--- config.mk ---
export PLATFORM = asap7
export DESIGN_NAME = rob_reader
export DESIGN_NICKNAME = d
export VERILOG_FILES = /design/src/rtl/rob_reader.sv
export SDC_FILE = /design/constraint.sdc
export NUM_CORES = 1
export LEC_CHECK = 0
export BUFFER_PORTS_ARGS = -buffer_cell BUFx2_ASAP7_75t_R
export CAP_MARGIN = 0
export CORE_MARGIN = 3
export CORE_UTILIZATION = 26
export CORNER = WC
export CTS_CLUSTER_SIZE = 40
export DETAILED_ROUTE_END_ITERATION = 7
export PLACE_DENSITY = 0.56
export SLEW_MARGIN = 20
export SYNTH_ARGS = -nofsm -noshare
export SYNTH_HDL_FRONTEND = slang
export SYNTH_SLANG_ARGS = --single-unit
export TNS_END_PERCENT = 10
--- constraint.sdc ---
# times in ps, capacitances in fF
create_clock -name clk -period 670 [get_ports clk]
set_clock_uncertainty 15 [all_clocks]
set_input_delay 33.5 -clock clk [delete_from_list [all_inputs] [get_ports clk]]
set_output_delay 33.5 -clock clk [all_outputs]
set_load 10 [all_outputs]
--- src/rtl/rob_reader.sv ---
// In-order retire reader for a reorder buffer: tracks completed slots in a bitmap and streams them out through a registered-read RAM.
// Optional flush input is built only when ROB_RD_FLUSH_EN is defined.
module rob_reader #(
    parameter int depth  = 8,
    parameter int awidth = 3,
    parameter int width  = 34
) (
    input  logic              clk,
    input  logic              rst_n,
    input  logic              cmp_valid,
    input  logic [awidth-1:0] cmp_addr,
    output logic              mem_rden,
    output logic [awidth-1:0] mem_raddress,
    input  logic [width-1:0]  mem_rdata,
    output logic              out_valid,
    input  logic              out_ready,
    output logic [width-1:0]  out_data,
`ifdef ROB_RD_FLUSH_EN
    input  logic              flush,
`endif
    output logic [awidth-1:0] head_ptr
);

    typedef enum logic [1:0] {IDLE, FETCH, PRESENT} state_t;

    state_t            state_q, state_d;
    logic [depth-1:0]  done_q, done_d;
    logic [awidth-1:0] head_q, head_d;
    logic [awidth-1:0] head_next;
    logic              handshake;
    logic              clr;

`ifdef ROB_RD_FLUSH_EN
    assign clr = !rst_n || flush;
`else
    assign clr = !rst_n;
`endif

    assign head_next = head_q + awidth'(1);
    assign handshake = (state_q == PRESENT) && out_ready;
    assign head_ptr  = clr ? '0 : head_q;

    always_ff @(posedge clk) begin
        if (clr) begin
            state_q <= IDLE;
            head_q  <= '0;
            done_q  <= '0;
        end else begin
            state_q <= state_d;
            head_q  <= head_d;
            done_q  <= done_d;
        end
    end

    always_comb begin
        state_d = state_q;
        head_d  = head_q;
        done_d  = done_q;
        case (state_q)
            IDLE:    if (done_q[head_q]) state_d = FETCH;
            FETCH:   state_d = PRESENT;
            PRESENT: begin
                if (out_ready) begin
                    head_d         = head_next;
                    done_d[head_q] = 1'b0;
                    // Next slot must already be marked done to chain without a gap.
                    state_d = done_q[head_next] ? PRESENT : IDLE;
                end
            end
            default: state_d = IDLE;
        endcase
        // A completion landing on the slot being retired wins over the clear.
        if (cmp_valid) done_d[cmp_addr] = 1'b1;
    end

    always_comb begin
        mem_rden     = 1'b0;
        mem_raddress = '0;
        out_valid    = 1'b0;
        out_data     = '0;
        if (!clr) begin
            mem_raddress = head_q;
            case (state_q)
                IDLE:    mem_rden = done_q[head_q];
                PRESENT: begin
                    out_valid = 1'b1;
                    out_data  = mem_rdata;
                    if (handshake) begin
                        mem_rden     = done_q[head_next];
                        mem_raddress = head_next;
                    end
                end
                default: mem_rden = 1'b0;
            endcase
        end
    end

endmodule

Yosys cells after proc, flatten, opt, wreduce, memory -nomap -nowiden
Index checks and enable logic that the tools add are counted.
- register bits after elaboration: 13
- bits of input ports: 41
- output and inout bits: 42
- logic and storage cells: 48
- add/subtract/negate cells: 1
- magnitude comparators: 5
- equality and inequality tests: 4
- mux-type cells: 26
- bitwise gates (word level): 3
- reduce and logical (&&, ||, !) cells: 6
- operators by type and width (cell ; number):
    $mux 34 ; 2
    $mux 8 ; 3
    $lt 3x4->1 const B ; 3
    $mux 3 ; 4
    $and 8x8->8 ; 1
    $mux 1 ; 8
    $not 8->8 ; 1
    $or 8x8->8 ; 1
    $bmux 1 s3 ; 2
    $demux 1 s3 ; 2
    $ge 3x1->1 const B ; 2
    $mux 2 ; 3
    $pmux 2 s3 ; 1
    $ne 2x2->1 const B ; 2
    $reduce_and 2->1 ; 2
    $add 3x1->3 const B ; 1
    $logic_and 1x1->1 ; 3
    $eq 2x1->1 const B ; 1
    $eq 2x2->1 const B ; 1
    $logic_not 2->1 ; 1
    $pmux 1 s2 ; 1

Longest topological paths before layout
Gate-level depths: netlist of the first run.
- word-level depth: 10
- gate-level depth with buffers: 6
- mapped depth without buffers: 5

Worst setup path after synthesis of the first run
No wires, ideal clock.
- kind: register to output
- from: register head_q[1]
- to: output mem_rden
- arrival time: 382.3 ps
- data required time: 621.5 ps
- slack: 239.2 ps
- cell stages (with the launch flop): 7
- buffers on the path: 2
- path through: DFFHQNx1 -> BUFx6f -> OA211x2 -> OR3x1 -> OA211x2 -> BUFx6f -> AO21x2
- cells in the longest elaborated chain, start to end: 6
- elaborated cells between the ends (all ways): 8
- those cells by class: add/sub (1); mux (7)
- ends and longest elaborated chain (element ; RTL line ; source):
    start, declared ; 28 ; logic [awidth-1:0] head_q, head_d;
    start signal, assigned ; 46 ; head_q <= '0;
    start signal, assigned ; 50 ; head_q <= head_d;
    $add 3x1->3 ; 39 ; assign head_next = head_q + awidth'(1);
    $bmux 1 s3 ; 89 ; mem_rden = done_q[head_next];
    $mux 1 (not written as such) ; 89 ;
    $mux 1 ; 88 ; if (handshake) begin
    $pmux 1 s2 * ; 83 ; case (state_q)
    $mux 1 * ; 81 ; if (!clr) begin
    end, declared ; 12 ; output logic mem_rden,
Mark *: on every way between the ends. The rest lies on a longest branch, timed or not. The select of a mux whose other input is x is not followed.

Worst setup path in the final report of the first run
Same ends and word-level chain as after synthesis.

==> impl_metrics.csv, run 1 <==
group,metric,value,unit
logic_synthesis,synth_comb_area_leader,"simple AND/OR/NAND/NOR gates",
logic_synthesis,yosys_warnings,1,
logic_synthesis,synth_most_common_cell,"AND2x2",
logic_synthesis,synth_compound_area_share,16.4,%
cells_and_area,nFillCells,307,
sta,rsz0062_at_grt,"false",
sta,fin_setup_tns,0,ps
floorplan,die_height,13.7,um
setup_path,reg2reg_slack,238,ps
logic_synthesis,synth_top_area_share,29.2,%
floorplan,row_count,27,
detailed_routing,first_iter_violations,16,
setup_path,critPathRequiredTime,622,ps
logic_synthesis,yosysTopAreaCell,"AND2x2",
global_routing,grt_pass1_vias,1307,
cells_and_area,instances_no_fill,274,
sta,max-slew-margin-rel,46.5,%
placement,placedCellCount,270,
global_routing,grt_usage,3.58,%
setup_path,crit_fanout,14,
placement,dpl.hpwl,520,um
sta,maxSlewViolCount,0,
floorplan,coreArea,56.3,sq um
sta,worst_pin_slew,171,ps
power,power_density,1870,mW/mm^2
logic_synthesis,ys_async_sr_fraction,0,%
logic_synthesis,syn_inst,144,
cts,clock_latency,63,ps
cts,cts_root_buf,"BUFx2",
logic_synthesis,synth.avg_cell_area,0.108,sq um
cts,cts_tree,"built",
logic_synthesis,yosysUniqueCellTypes,26,
global_routing,grt_pass1_wl,843,um
setup_path,end_kind,"output pin",
logic_synthesis,synth-simple-area-share,46.1,%
placement,globalplace.congestion,0.510,
floorplan,die_width,13.7,um
setup_path,startpoint_type,"flop",
logic_synthesis,synth_area,15.6,sq um
detailed_routing,drt-total-wl,586,um
logic_synthesis,ys_ff_latch,13,
cts,path_clk_slew,41,ps
setup_path,critPathKind,"reg2out",
run_status,status,"finished clean",
floorplan,io_pins,83,
global_routing,grt-ovfl-total,0,
logic_synthesis,synth.area.top_cells,"AND2x2 (29%), DFFHQNx1 (24%), INVx1 (4.5%)",
detailed_routing,drtPass1Iterations,3,
sta,period_share,83.8,%
detailed_routing,postRouteAntennaNets,0,
cells_and_area,drive_above_1_share,70.5,%
cells_and_area,area_growth,45.4,%
cts,cts_hold_buf,0,
global_routing,grt_max_degree,23,
sta,max_freq,1780,MHz
logic_synthesis,synth_xor_xnor_area_share,2.06,%
sta,fin_crit,562,ps
cells_and_area,fin_util,40.3,%
setup_path,cp-startpoint,"head_q[1]",
cts,postCtsSetupBuffers,0,
logic_synthesis,synth_fa_ha_area_share,0,%
cells_and_area,nNetsFinal,262,
setup_path,regToRegStartpoint,"head_q[1]",
logic_synthesis,syn_nets,185,
cts,cts_inserted_buffers,3,
detailed_routing,vias,1454,
sta,hold_viol,0,
logic_synthesis,netlist_top_cells_count,"AND2x2 (52), INVx1 (16), DFFHQNx1 (13), AND3x1 (7), BUFx2 (7)",
detailed_routing,drc,0,
sta,setup_viol,0,
flow_run,max_cap_viol_count,0,
cts,cts_num_sinks,13,
floorplan,dieArea,189,sq um
logic_synthesis,ys_seq_area_share,24.3,%
logic_synthesis,synthFlopType,"DFFHQNx1",
cts,h-tree-depth,1,
power,power.static_leakage,383,nW
hold_path,hold_path.startpoint,"cmp_addr[2]",
detailed_routing,routedWlPerCell,2.14,um
power,peakVddDrop,0.000517,V
detailed_routing,avgViaCountPerCell,5.31,
setup_path,arrival,513,ps
cts,ctsResizeCount,0,
floorplan,initial_core_util,27.7,%
cells_and_area,num_antenna_cells,0,
hold_path,hp-class,"in2reg",
cts,clockBufferDepth,2,
placement,portBuffers,82,
final cells by class:
type | instances | area (sq um) | share of cell area, %
Multi-Input combinational cell | 103 | 10.1 | 44.4
Timing Repair Buffer | 83 | 6.07 | 26.7
Sequential cell | 13 | 3.79 | 16.7
Tap cell | 54 | 1.57 | 6.94
Inverter | 17 | 0.758 | 3.34
Clock buffer | 4 | 0.423 | 1.86
per-layer routing:
| layer | wire length (um) | track usage [%] |
|---|---|---|
| M2 | 238 | 7.94 |
| M3 | 178 | 4.67 |
| M4 | 133 | 4.20 |
| M5 | 35 | 1.17 |
| M6 | 0 | 0 |
| M7 | 0 | 0 |
power breakdown:
part	switching [mW]	internal (mW)
Combinational	0.00401	0.00459
Sequential	0.000414	0.0187
Clock	0.00600	0.00845
Total	0.0104	0.0317
worst paths after layout:
check / depth (start not counted) / to
setup / recovery: 6 / mem_rden
hold / removal: 3 / done_q[4]
setup reg to reg: 5 / state_q[1]
hold reg to reg: 2 / done_q[4]
kinds of logic (layout without fill, tap and decap cells):
kind of cell	count (synthesis)	count (layout)
flip-flops	13	13
XOR/XNOR	2	2
buffers and inverters	28	104
AO/OA/AOI/OAI	22	22
AND/OR/NAND/NOR	79	79
per-stage QoR:
step	instance area, sq um	total power [mW]	setup WS (ps)	hold WS (ps)
3_5_place_dp	22.3	0.0288	181	91.6
2_1_floorplan	15.6	0.0250	239	54.7
5_1_grt	22.7	0.0441	84.2	12.8
4_1_cts	22.7	0.0428	107	15.7
3_3_place_gp	22.3	0.0288	182	92.5
6_report	22.7	0.0425	108	17.4
sequential cells by signal, indices dropped and copies added, names as in the netlist:
register	count
state_q	2
head_q	3
done_q	8
layout by cell type, fill, tap and decap left out:
| cell type | n |
|---|---|
| BUFx10 | 1 |
| INVx2 | 1 |
| AO21x2 | 1 |
| AO21x1 | 2 |
| AND3x1 | 7 |
| NOR2x1 | 1 |
| AND4x2 | 2 |
| NAND3x1 | 1 |
| AO32x1 | 5 |
| AOI211x1 | 2 |
| BUFx3 | 1 |
| OA211x2 | 3 |
| AND2x2 | 52 |
| DFFHQNx1 | 13 |
| NAND2x1 | 3 |
| AO221x1 | 1 |
| AOI21x1 | 1 |
| OA21x2 | 5 |
| INVx1 | 16 |
| AND4x1 | 4 |
| OAI21x1 | 2 |
| OR3x1 | 5 |
| OR4x1 | 2 |
| OR4x2 | 2 |
| XNOR2x2 | 2 |
| BUFx2 | 85 |
worst max-delay path: stages (launching register included):
cell	delay, ps
DFFHQNx1	145
INVx2	62
AOI211x1	42
OR3x1	49
OA211x2	57
AO21x2	39
BUFx2	54
Note: power is estimated with default switching activity, not from simulation.
==> run 2: changes to the inputs <==
--- a/config.mk
+++ b/config.mk
@@ -12,7 +12,7 @@
 export CORNER = WC
 export CTS_CLUSTER_SIZE = 40
 export DETAILED_ROUTE_END_ITERATION = 7
-export PLACE_DENSITY = 0.56
+export PLACE_DENSITY = 0.58
 export SLEW_MARGIN = 20
 export SYNTH_ARGS = -nofsm -noshare
 export SYNTH_HDL_FRONTEND = slang
==> constraint.sdc (replaced) <==
# times in ps, capacitances in fF
create_clock -name clk -period 500 [get_ports clk]
set_clock_uncertainty 15 [all_clocks]
set_input_delay 25 -clock clk [delete_from_list [all_inputs] [get_ports clk]]
set_output_delay 25 -clock clk [all_outputs]
set_load 10 [all_outputs]
==> run 2 against run 1 <==
Wire length is 1.2% lower. Via count rose by 2.7%. Global-route usage about the same. Power grew 34%. First-iteration DRC count up 69%. Clock power grew 35%. Register-to-register slack worse by 120 ps. Core utilization grew 1.4 points. Critical path depth decreased by 1. Cell count is 3.6% higher. Sequential share of layout area shrank 0.51 points. Flip-flop and latch count stayed put.
==> impl_metrics.csv, run 2 (synthesis results as in run 1) <==
group,metric,value,unit
sta,fin_crit,480,ps
cells_and_area,final_area,23.5,sq um
detailed_routing,postRouteAntennaNets,0,
sta,fin_setup_tns,0,ps
floorplan,die_height,13.7,um
setup_path,startpoint_type,"flop",
floorplan,die_width,13.7,um
setup_path,regToRegStartpoint,"state_q[0]",
sta,hold_viol,0,
power,peakVddDrop,0.000896,V
cts,path_clk_slew,37,ps
cells_and_area,nNetsFinal,272,
power,power.static_leakage,406,nW
global_routing,grt-ovfl-total,0,
placement,dpl.hpwl,509,um
global_routing,grt_usage,3.57,%
setup_path,arrival,440,ps
global_routing,grt_pass1_wl,836,um
setup_path,reg2reg_depth,6,
sta,max_freq,2080,MHz
cells_and_area,num_antenna_cells,0,
floorplan,dieArea,189,sq um
sta,setup_viol,0,
detailed_routing,wl_m4,121,um
cells_and_area,mostFrequentLayoutCell,"BUFx2",
detailed_routing,routedWlPerCell,2.04,um
detailed_routing,drtPass1Iterations,2,
setup_path,endpoint,"mem_rden",
flow_run,max_cap_viol_count,0,
setup_path,r2r-end,"done_q[6]",
global_routing,grt_max_degree,26,
cts,clock_latency,63,ps
detailed_routing,wl_m2,227,um
sta,maxSlewViolCount,0,
sta,rsz0062_at_grt,"false",
floorplan,io_pins,83,
cts,cts_num_sinks,13,
cells_and_area,largest_reg_flops,8,
sta,whs,6.78,ps
detailed_routing,first_iter_violations,27,
cells_and_area,top_regs,"done_q: 8 flops, head_q: 3 flops, state_q: 2 flops",
sta,max-slew-margin-rel,63.9,%
global_routing,grt_pass1_vias,1338,
cts,cts_inserted_buffers,3,
floorplan,coreArea,56.3,sq um
placement,portBuffers,82,
setup_path,critPathKind,"reg2out",
power,power_density,2430,mW/mm^2
setup_path,end_kind,"output pin",
floorplan,row_count,27,
floorplan,initial_core_util,27.7,%
setup_path,crit_fanout,8,
cts,cts_hold_buf,0,
cts,cts_tree,"built",
cells_and_area,layout_common_cells,"BUFx2 (93), AND2x2 (52), INVx1 (16), DFFHQNx1 (12), AND3x1 (7)",
detailed_routing,drc,0,
cells_and_area,top_register,"done_q",
hold_path,hp-class,"in2reg",
setup_path,reg2reg_slack,114,ps
setup_path,critPathRequiredTime,460,ps
detailed_routing,drt-total-wl,579,um
cts,h-tree-depth,1,
run_status,status,"finished clean",
setup_path,cp-startpoint,"head_q[1]",
detailed_routing,vias,1493,
cells_and_area,area_growth,50.6,%
sta,worst_pin_slew,116,ps
detailed_routing,avgViaCountPerCell,5.26,
cts,clockBufferDepth,2,
sta,period_share,96.0,%
placement,globalplace.congestion,0.484,
placement,placed_area,22.6,sq um
detailed_routing,route.m3.wl,183,um
cts,cts_root_buf,"BUFx2",
cells_and_area,drive_above_1_share,72.2,%
run 2: changes by cell type in the layout (fill, tap and decap cells not counted), sizes merged:
cell	change
BUF	+10
run 2: routing by layer:
| metal | part of all wire [%] | vias up | GRT usage, % |
|---|---|---|---|
| M1 | - | 647 | - |
| M2 | 39 | 706 | 7.55 |
| M3 | 32 | 102 | 4.81 |
| M4 | 21 | 38 | 4.02 |
| M5 | 8.1 | 0 | 1.57 |
| M6 | 0 | 0 | 0 |
| M7 | 0 | - | 0 |
run 2: how the worst min path moves through the flow:
stage | startpoint | end | slack [ps] | depth (start not counted)
after floorplan | cmp_addr[1] | done_q[3] | 46 | 2
after global placement | rst_n | head_q[1] | 83 | 2
after detailed placement | rst_n | head_q[1] | 84 | 2
after CTS | rst_n | head_q[1] | 6 | 2
after global routing | cmp_addr[1] | done_q[7] | 5 | 3
final | rst_n | head_q[1] | 7 | 2
run 2: stage by stage:
step | utilization [%] | setup slack [ps] | power [mW] | cells
global placement | 40.2 | 48.8 | 0.0385 | 275
finish | 41.7 | 19.8 | 0.0571 | 284
global route | 41.7 | 2.22 | 0.0590 | 284
CTS | 41.1 | 0.913 | 0.0576 | 280
detailed placement | 40.2 | 47.0 | 0.0386 | 275
floorplan | - | 77.7 | 0.0333 | 144
run 2: critical path, stage by stage, from the launching register on:
cell      delay, ps
DFFHQNx2        127
OA211x2          64
OR3x1            45
OA211x2          56
AO21x2           40
BUFx3            44
run 2: timing repair:
item,in CTS,in global routing
resized for setup,2,3
setup buffers,1,4
endpoints found under the setup margin,1,2
run 2: power by group:
part	internal, mW	switching (mW)
Clock	0.0113	0.00822
Combinational	0.00621	0.00544
Sequential	0.0250	0.000467
run 2: cell type report:
| type | count | area, sq um |
|---|---|---|
| tap | 54 | 1.57 |
| clock buffer | 4 | 0.423 |
| multi-input combinational | 103 | 10.1 |
| inverter | 17 | 0.787 |
| sequential | 13 | 3.81 |
| timing repair buffer | 93 | 6.82 |
| fill | 316 | 32.8 |
==> run 3: changes to the inputs <==
--- a/config.mk
+++ b/config.mk
@@ -7,12 +7,14 @@
 export LEC_CHECK = 0
 export BUFFER_PORTS_ARGS = -buffer_cell BUFx2_ASAP7_75t_R
 export CAP_MARGIN = 0
+export CELL_PAD_IN_SITES_DETAIL_PLACEMENT = 1
+export CELL_PAD_IN_SITES_GLOBAL_PLACEMENT = 1
 export CORE_MARGIN = 3
 export CORE_UTILIZATION = 26
 export CORNER = WC
 export CTS_CLUSTER_SIZE = 40
 export DETAILED_ROUTE_END_ITERATION = 7
-export PLACE_DENSITY = 0.58
+export PLACE_DENSITY = 0.77
 export SLEW_MARGIN = 20
 export SYNTH_ARGS = -nofsm -noshare
 export SYNTH_HDL_FRONTEND = slang
==> run 3 against run 2 <==
Cell count down 0.70%. Via count rose by 1.2%. Core utilization decreased by 0.47 points. Sequential share of layout area is 0.18 points higher. Die area did not move. Wire length grew 6.6%. Flip-flop and latch count is the same. Clock-buffer cell count is the same. Clock power is 28% lower. Critical path depth up 2. Maximum frequency is 1.8% lower. Hold slack got worse by 1.1 ps. Critical path type unchanged. Critical endpoint unchanged. Highest routed layer unchanged.
==> impl_metrics.csv, run 3 (synthesis results as in run 1) <==
group,metric,value,unit
power,clock_power_share,27.5,%
sta,max_freq,2040,MHz
sta,maxSlewViolCount,0,
global_routing,grt_max_degree,26,
cells_and_area,nNetsFinal,270,
floorplan,coreArea,56.3,sq um
global_routing,grt_pass1_wl,931,um
power,sw_frac_of_total,26.8,%
detailed_routing,postRouteAntennaNets,0,
setup_path,arrival,449,ps
sta,worst_pin_slew,115,ps
sta,setup_viol,0,
power,power_density,2230,mW/mm^2
power,power_frac_seq,49.2,%
sta,whs,5.68,ps
cells_and_area,top_regs,"done_q: 8 flops, head_q: 3 flops, state_q: 2 flops",
cts,cts_tree,"built",
sta,fin_crit,489,ps
detailed_routing,drc,0,
cells_and_area,num_antenna_cells,0,
cells_and_area,layout_common_cells,"BUFx2 (91), AND2x2 (52), INVx1 (16), DFFHQNx1 (12), AND3x1 (7)",
cts,clock_latency,62,ps
detailed_routing,drt-total-wl,617,um
cts,cts_root_buf,"BUFx2",
sta,max-slew-margin-rel,64.2,%
sta,period_share,97.8,%
cells_and_area,top_register,"done_q",
hold_path,hp-class,"in2reg",
cts,clockBufferDepth,2,
cells_and_area,mostFrequentLayoutCell,"BUFx2",
sta,hold_viol,0,
cts,cts_num_sinks,13,
detailed_routing,routedWlPerCell,2.19,um
setup_path,startpoint_type,"flop",
floorplan,dieArea,189,sq um
cells_and_area,nFillCells,423,
cts,path_clk_slew,37,ps
setup_path,crit_fanout,4,
sta,rsz0062_at_grt,"true",
placement,dpl.hpwl,554,um
placement,portBuffers,82,
detailed_routing,route.m3.wl,214,um
setup_path,end_kind,"output pin",
power,power.static_leakage,396,nW
power,comb_power_share,23.3,%
cells_and_area,drive_above_1_share,71.9,%
power,internal_power,0.0375,mW
cells_and_area,largest_reg_flops,8,
cts,h-tree-depth,1,
detailed_routing,wl_m2,232,um
floorplan,io_pins,83,
floorplan,die_width,13.7,um
detailed_routing,wl_m4,121,um
global_routing,grt-ovfl-total,0,
cells_and_area,instances_no_fill,282,
detailed_routing,avgViaCountPerCell,5.36,
detailed_routing,drtPass1Iterations,2,
detailed_routing,first_iter_violations,33,
setup_path,critPathKind,"reg2out",
floorplan,initial_core_util,27.7,%
run_status,status,"finished clean",
power,p_sw,0.0139,mW
global_routing,grt_pass1_vias,1493,
cts,cts_hold_buf,0,
cells_and_area,area_growth,48.9,%
power,peakVddDrop,0.000560,V
setup_path,critPathRequiredTime,460,ps
floorplan,row_count,27,
floorplan,die_height,13.7,um
cts,cts_inserted_buffers,3,
placement,globalplace.congestion,0.474,
detailed_routing,vias,1511,
placement,placedCellCount,275,
flow_run,max_cap_viol_count,0,
global_routing,grt_usage,3.95,%
## run 3: changes by cell type in the layout (fill, tap and decap cells not counted)
cell and delta:
BUFx10 -1, BUFx2 -2, BUFx4f +1, INVx2 +1, INVx4 -1
## run 3: path summary, 6_finish.rpt
| check | start | endpoint | slack, ps | cells past startpoint |
|---|---|---|---|---|
| worst max register to register | state_q[0] | done_q[6] | 109 | 6 |
| worst min register to register | done_q[4] | done_q[4] | 108 | 2 |
| worst min-delay path | rst_n | head_q[1] | 6 | 2 |
| worst max-delay path | head_q[1] | mem_rden | 11 | 7 |
## run 3: layout make-up
type	count	area, sq um	share of cell area, %
repair buffers	91	6.72	28.9
inverters	17	0.758	3.26
clock buffers	4	0.292	1.26
well taps	54	1.57	6.78
multi-input cells	103	10.1	43.4
flip-flops and latches	13	3.81	16.4
## run 3: critical path: stages, from the launching register on
cell	delay (ps)
DFFHQNx2	101
BUFx3	38
NAND2x1	12
OA211x2	53
OR3x1	44
OA211x2	55
AO21x2	41
BUFx4f	40
## run 3: metal layers
layer / global-route usage [%] / up-vias / share of wire, %
M4: 4.16 / 36 / 20
M2: 7.66 / 735 / 38
M3: 6.15 / 97 / 35
M6: 0 / 0 / 0
M5: 1.76 / 0 / 7.8
M1: - / 643 / -
M7: 0 / - / 0
## run 3: metrics by stage
stage               setup slack (ps)  util [%]  TNS (ps)  instance area [sq um]  total power [mW]
floorplan                       77.7         -         0                   15.6            0.0333
global placement                48.3      40.2         0                   22.6            0.0385
detailed placement              48.7      40.2         0                   22.6            0.0386
CTS                             4.11      41.2         0                   23.2            0.0522
global route                  -0.165      41.3    -0.165                   23.2            0.0536
finish                          10.8      41.3         0                   23.2            0.0518
## run 3: what timing repair did
item / CTS / global route
resized for setup: 2 / 2
setup buffers: 3 / 0
setup endpoints to repair: 1 / 2
## run 3: power groups by stage
stage                     registers [mW]  clock network, mW  logic, mW
after floorplan                   0.0264                  0    0.00692
after global placement            0.0265                  0     0.0120
after detailed placement          0.0265                  0     0.0121
after CTS                         0.0255             0.0145     0.0122
after global routing              0.0255             0.0153     0.0128
final                             0.0255             0.0142     0.0121
